`src/rtl/fetch_unit.sv`:
```
// Instruction fetch unit: issues sequential single-cycle-latency reads into a small in-order queue
// and presents the head to the core; Redirect flushes and restarts fetch at a new word address.
module fetch_unit #(
  parameter logic [31:0] RESET_PC = 32'h0000_0000,
  parameter int unsigned DEPTH    = 2
) (
  input  logic        Clk,
  input  logic        Rst,
  output logic        ImemReq,
  output logic [31:0] ImemAddr,
  input  logic [31:0] ImemRdData,
  output logic        InstrValid,
  input  logic        InstrReady,
  output logic [31:0] InstrOut,
  output logic [31:0] PCOut,
  input  logic        Redirect,
  input  logic [31:0] RedirectPC,
  output logic        AddrErr
);

  localparam int unsigned PtrW = $clog2(DEPTH);
  localparam int unsigned CntW = $clog2(DEPTH + 1);
  localparam logic [CntW:0] Cap = (CntW + 1)'(DEPTH);

  logic [31:0]     fetchPcQ, fetchPcD;
  logic [31:0]     reqPcQ;
  logic            outstandingQ;
  logic [CntW-1:0] countQ, countD;
  logic [PtrW-1:0] headQ, headD, tailQ, tailD;
  logic [31:0]     instrMem [DEPTH];
  logic [31:0]     pcMem    [DEPTH];

  logic            pop, push, canIssue;
  logic [CntW:0]   occupancy;

  always_comb begin
    pop       = (countQ != '0) && InstrReady && !Rst;
    // Slots committed once this cycle settles: queued + in flight - leaving.
    occupancy = {1'b0, countQ} + (CntW + 1)'(outstandingQ) - (CntW + 1)'(pop);
    canIssue  = occupancy < Cap;
    ImemReq   = !Rst && !Redirect && canIssue;
    ImemAddr  = fetchPcQ;
    push      = outstandingQ && !Redirect && !Rst;
    AddrErr   = !Rst && Redirect && (RedirectPC[1:0] != 2'b00);
  end

  always_comb begin
    fetchPcD = fetchPcQ;
    countD   = countQ;
    headD    = headQ;
    tailD    = tailQ;
    if (Redirect) begin
      fetchPcD = {RedirectPC[31:2], 2'b00};
      countD   = '0;
      headD    = '0;
      tailD    = '0;
    end else begin
      if (ImemReq) fetchPcD = fetchPcQ + 32'd4;
      if (push)    tailD    = tailQ + 1'b1;
      if (pop)     headD    = headQ + 1'b1;
      case ({push, pop})
        2'b10:   countD = countQ + 1'b1;
        2'b01:   countD = countQ - 1'b1;
        default: countD = countQ;
      endcase
    end
  end

  always_ff @(posedge Clk) begin
    if (Rst) begin
      fetchPcQ     <= RESET_PC;
      reqPcQ       <= RESET_PC;
      outstandingQ <= 1'b0;
      countQ       <= '0;
      headQ        <= '0;
      tailQ        <= '0;
    end else begin
      fetchPcQ     <= fetchPcD;
      outstandingQ <= ImemReq;
      countQ       <= countD;
      headQ        <= headD;
      tailQ        <= tailD;
      if (ImemReq) reqPcQ <= fetchPcQ;
    end
  end

  // Pointers wrap naturally because DEPTH is a power of two.
  always_ff @(posedge Clk) begin
    if (push) begin
      instrMem[tailQ] <= ImemRdData;
      pcMem[tailQ]    <= reqPcQ;
    end
  end

  always_comb begin
    InstrValid = (countQ != '0) && !Rst;
    InstrOut   = InstrValid ? instrMem[headQ] : 32'h0;
    PCOut      = InstrValid ? pcMem[headQ] : 32'h0;
  end

endmodule

```
`config.mk`:
```
export PLATFORM = asap7
export DESIGN_NAME = fetch_unit
export DESIGN_NICKNAME = d
export VERILOG_FILES = /design/src/rtl/fetch_unit.sv
export SDC_FILE = /design/constraint.sdc
export NUM_CORES = 1
export LEC_CHECK = 0
export BUFFER_PORTS_ARGS = -buffer_cell BUFx4_ASAP7_75t_R
export CELL_PAD_IN_SITES_DETAIL_PLACEMENT = 1
export CELL_PAD_IN_SITES_GLOBAL_PLACEMENT = 1
export CORE_ASPECT_RATIO = 0.75
export CORE_MARGIN = 1
export CORE_UTILIZATION = 40
export CORNER = TC
export CTS_CLUSTER_SIZE = 40
export DETAILED_ROUTE_END_ITERATION = 7
export PLACE_DENSITY_LB_ADDON = 0.2
export SYNTH_ARGS = -nofsm -noshare
export SYNTH_HDL_FRONTEND = slang
export SYNTH_SLANG_ARGS = --single-unit
```
`constraint.sdc`:
```
# times in ps, capacitances in fF
create_clock -name Clk -period 319 [get_ports Clk]
set_input_delay 31.9 -clock Clk [delete_from_list [all_inputs] [get_ports Clk]]
set_output_delay 31.9 -clock Clk [all_outputs]
set_load 1 [all_outputs]
```
==> out/summary.md <==
The flow ran to the end, but the final reports show violations. The checks that failed: setup timing. The run gives 40.6% as the starting utilization of the core area. DFFHQNx1 is the most common cell in the netlist.

The number of global-route vias before repair came out at 9,137. The cell with the largest stage delay on the worst path was DFFHQNx3. Summing over every cut layer, the via total after detailed routing is 9,527. For this block, the initial DRC count from the detailed router was 217.

Sequential elements use 44.4% of the synthesized area. After synthesis, the share of flip-flops with an asynchronous set or reset is 0%. Hold timing on the final database bottoms out at a slack of 7.75 ps.

Die outline width: 22.4 um. Final routed DRC violation total: 0. The leakage dissipation was 170 nW.

Number of nets in the layout: 1,319. The count of endpoints failing hold in the final timing report was 0; the count of max-cap constraint violations was 0. The number of clock sinks was 190; the final weighted congestion in routability-driven placement was 0.549. In this run the worst hold path is classified as input port to flip-flop. For the count of pins over their slew limit, the log shows 0.

The worst register-to-register path has a depth of 6. The all-layer global routing usage was 8.79%; the flip-flop and latch count after synthesis was 190. After routing the design area is 162 sq um. Setup repair after global routing could not meet its margin everywhere. Sorting the synthesized cells by area gives the leading types as DFFHQNx1 (44%), NAND2x1 (8.9%), OA211x2 (8.5%).

The placed cell count came out at 1,215. The design draws 0.00186 W. The instance area at placement was 144 sq um; the number of cells produced by synthesis was 969. The final layout contains routed wiring with a total length of 2940 um. The number of buffers and inverters on the critical path is 2. The logs give 86 ps for the clock insertion delay at the later pin of the skew report and 4.85 ps for the setup slack at placement. The layout has 2,141 filler cells. The distinct cell type count after synthesis was 31. The reg-to-reg critical path startpoint is ImemAddr[6].

After synthesis, the largest area contributor takes up 44.4% of total cell area. Counting instances in the post-synthesis netlist gives the leading cell types as DFFHQNx1 (190), NAND2x1 (127), INVx1 (101), AO21x1 (93), OA211x2 (91). The critical path goes through BUFx10 > OA211x2 > BUFx4. Relative to the synthesized area, the layout overhead comes to 29.7%.

The worst setup path is launched from a flip-flop. Clock skew on the completed layout was measured at 5.89 ps. Startpoint of the tightest hold check path: RedirectPC[15]. The clock passes through at most 2 buffers.

The logs give 1 for the synthesis warning total and 0 for the total inserted antenna cells. Counting the buffers created by CTS gives 17. Fraction of layout instances using a drive strength above 1: 47.3%.

The wire length per cell after detailed routing came out at 2.14 um. The count of nets left with antenna violations once routing finished came out at 0. Data on the critical path is required at its endpoint by 287 ps. In the synthesized netlist the dominant register cell turns out to be DFFHQNx1. After floorplanning, the core was divided into 56 placement rows.

Clock-pin slew was measured on the worst setup and hold paths at 18 ps. Grouping stages by cell kind, the critical path spends the most delay in flip-flops. The worst pin sits at a relative slew slack of 57.7%. The die covers 388 sq um. During I/O placement, the number of pins put on the boundary was 167. The pin count of the biggest net entering global routing came out at 73. The routed design could run at a clock period as short as 361 ps. The CTS root buffer is BUFx4. The run gives -42.0 ps as the final setup slack of the worst path. In this run the number of H-tree levels came out at 4. The worst flop-to-flop path endpoint was ImemAddr[26]. Excluding fillers, the count of instances in the completed layout stands at 1,375. The global-route wire length before repair was 4430 um; the achievable frequency was 2770 MHz. The final clock period utilization by the worst path was 113%; the maximum net fanout on the critical path was 52.

The HPWL after detailed placement is 1860 um. By startpoint and endpoint, the worst setup path is classified as flip-flop to output port. The number of cells on the worst hold path is 4. The path with the worst hold slack has its endpoint at ImemAddr[15]. Average instance area after synthesis: 0.129 sq um. The die is 17.3 um tall. Setup violations remaining at the end of the flow were counted as 27. For this run, the detailed router's first-pass iteration total came to 4. In this run the power density over the cells is 11,500 mW/mm^2. The core region is 308 sq um.

The mean number of vias per cell came out at 6.93. At the pin with the least slew margin, the transition time is 135 ps. On the worst path, the slowest cell contributes a delay of 77 ps. TritonCTS built the clock tree.

The count of input and output buffers came out at 162. The sort of element at the end of the critical path was an output port. The cell area after technology mapping is 125 sq um. The post-synthesis cell type with the largest combined area was DFFHQNx1.

Across the VDD grid, the largest voltage drop is 4480 uV. Data on the critical path arrives at its endpoint at 329 ps. The worst register-to-register path has a setup slack of 4 ps. After global routing the overflow that remains totals 0.
[how the worst max path moves through the flow]
| stage | start | endpoint | cells past startpoint |
|---|---|---|---|
| after floorplan | ImemAddr[3] | ImemAddr[30] | 6 |
| after global placement | ImemAddr[6] | ImemAddr[26] | 6 |
| after detailed placement | ImemAddr[6] | ImemAddr[26] | 6 |
| after CTS | flip-flop | InstrOut[7] | 4 |
| after global routing | flip-flop | PCOut[11] | 3 |
| final | flip-flop | PCOut[7] | 3 |
[what timing repair did]
| action | CTS | global route |
|---|---|---|
| gates resized for setup | 14 | 65 |
| hold endpoints to repair | 98 | 0 |
| hold buffers | 105 | 0 |
| setup buffers | 4 | 11 |
| setup endpoints to repair | 63 | 69 |
| pin swaps | 12 | 21 |
| cloned | 0 | 10 |
[registers in the layout (all words and copies together), names as in the netlist, named ones only]
register	flops
tailQ	1
outstandingQ	1
ImemAddr	30
countQ	2
pcMem	60
headQ	1
instrMem	64
reqPcQ	30
[metrics by stage]
step,setup TNS (ps),util (%)
finish,-634,52.6
global route,-827,52.6
CTS,-100,51.2
detailed placement,0,46.7
global placement,0,46.7
floorplan,-10.1,-
[cells in the final DEF (no fill, tap or decap), types with 2 or more instances in the layout]
cell type / count
AND2x2: 73
AND3x1: 6
AO21x1: 93
AO221x1: 5
AO22x1: 5
AO32x1: 16
AOI21x1: 39
BUFx10: 23
BUFx12f: 8
BUFx2: 107
BUFx3: 47
BUFx4: 143
BUFx4f: 12
BUFx6f: 19
DFFHQNx1: 189
INVx1: 101
INVx3: 2
INVx5: 2
NAND2x1: 122
NAND2x2: 5
NOR2x1: 51
OA211x2: 91
OA21x2: 40
OAI21x1: 7
OR2x2: 7
OR3x1: 8
OR3x2: 2
OR4x1: 13
TIELOx1: 4
XNOR2x1: 2
XNOR2x2: 7
[area by class of cell]
type	count	area, sq um	area share [%]
multi-input combinational	601	59.8	37.0
timing repair buffer	335	33.2	20.5
sequential	190	55.4	34.2
tap	112	3.27	2.02
clock inverter	5	0.467	0.288
tie	4	0.175	0.108
inverter	102	4.51	2.78
clock buffer	26	5.00	3.09
[cells by family after synthesis]
group / after synthesis / synth area share (%)
other: 1 / 0.0350
AOI/OAI and AO/OA: 300 / 25.7
DFF: 190 / 44.4
buffers and inverters: 177 / 7.96
xor gates and xnor gates: 10 / 1.31
and+or+nand+nor: 291 / 20.7
[per-layer routing]
metal / vias up / wire length (um) / GRT usage [%]
M7: - / 0 / 0
M2: 5190 / 1220 / 20.3
M4: 129 / 188 / 2.48
M5: 0 / 119 / 2.81
M3: 420 / 1410 / 17.3
M1: 3788 / - / -
M6: 0 / 0 / 0
[power breakdown]
part	leakage (nW)	switching (W)	total, W	internal [W]
clock	7.95	0.000260	0.000588	0.000328
sequential	43.1	0.0000705	0.000933	0.000862
combinational	119	0.000132	0.000342	0.000209
[worst reg2reg max path, stage by stage (launching register included)]
cell and delay (ps):
DFFHQNx1 54, OR5x1 53, OR4x2 61, OR3x2 52
OR4x1 41, AO21x1 26, AOI21x1 12
Note: power is estimated with default switching activity, not from simulation.
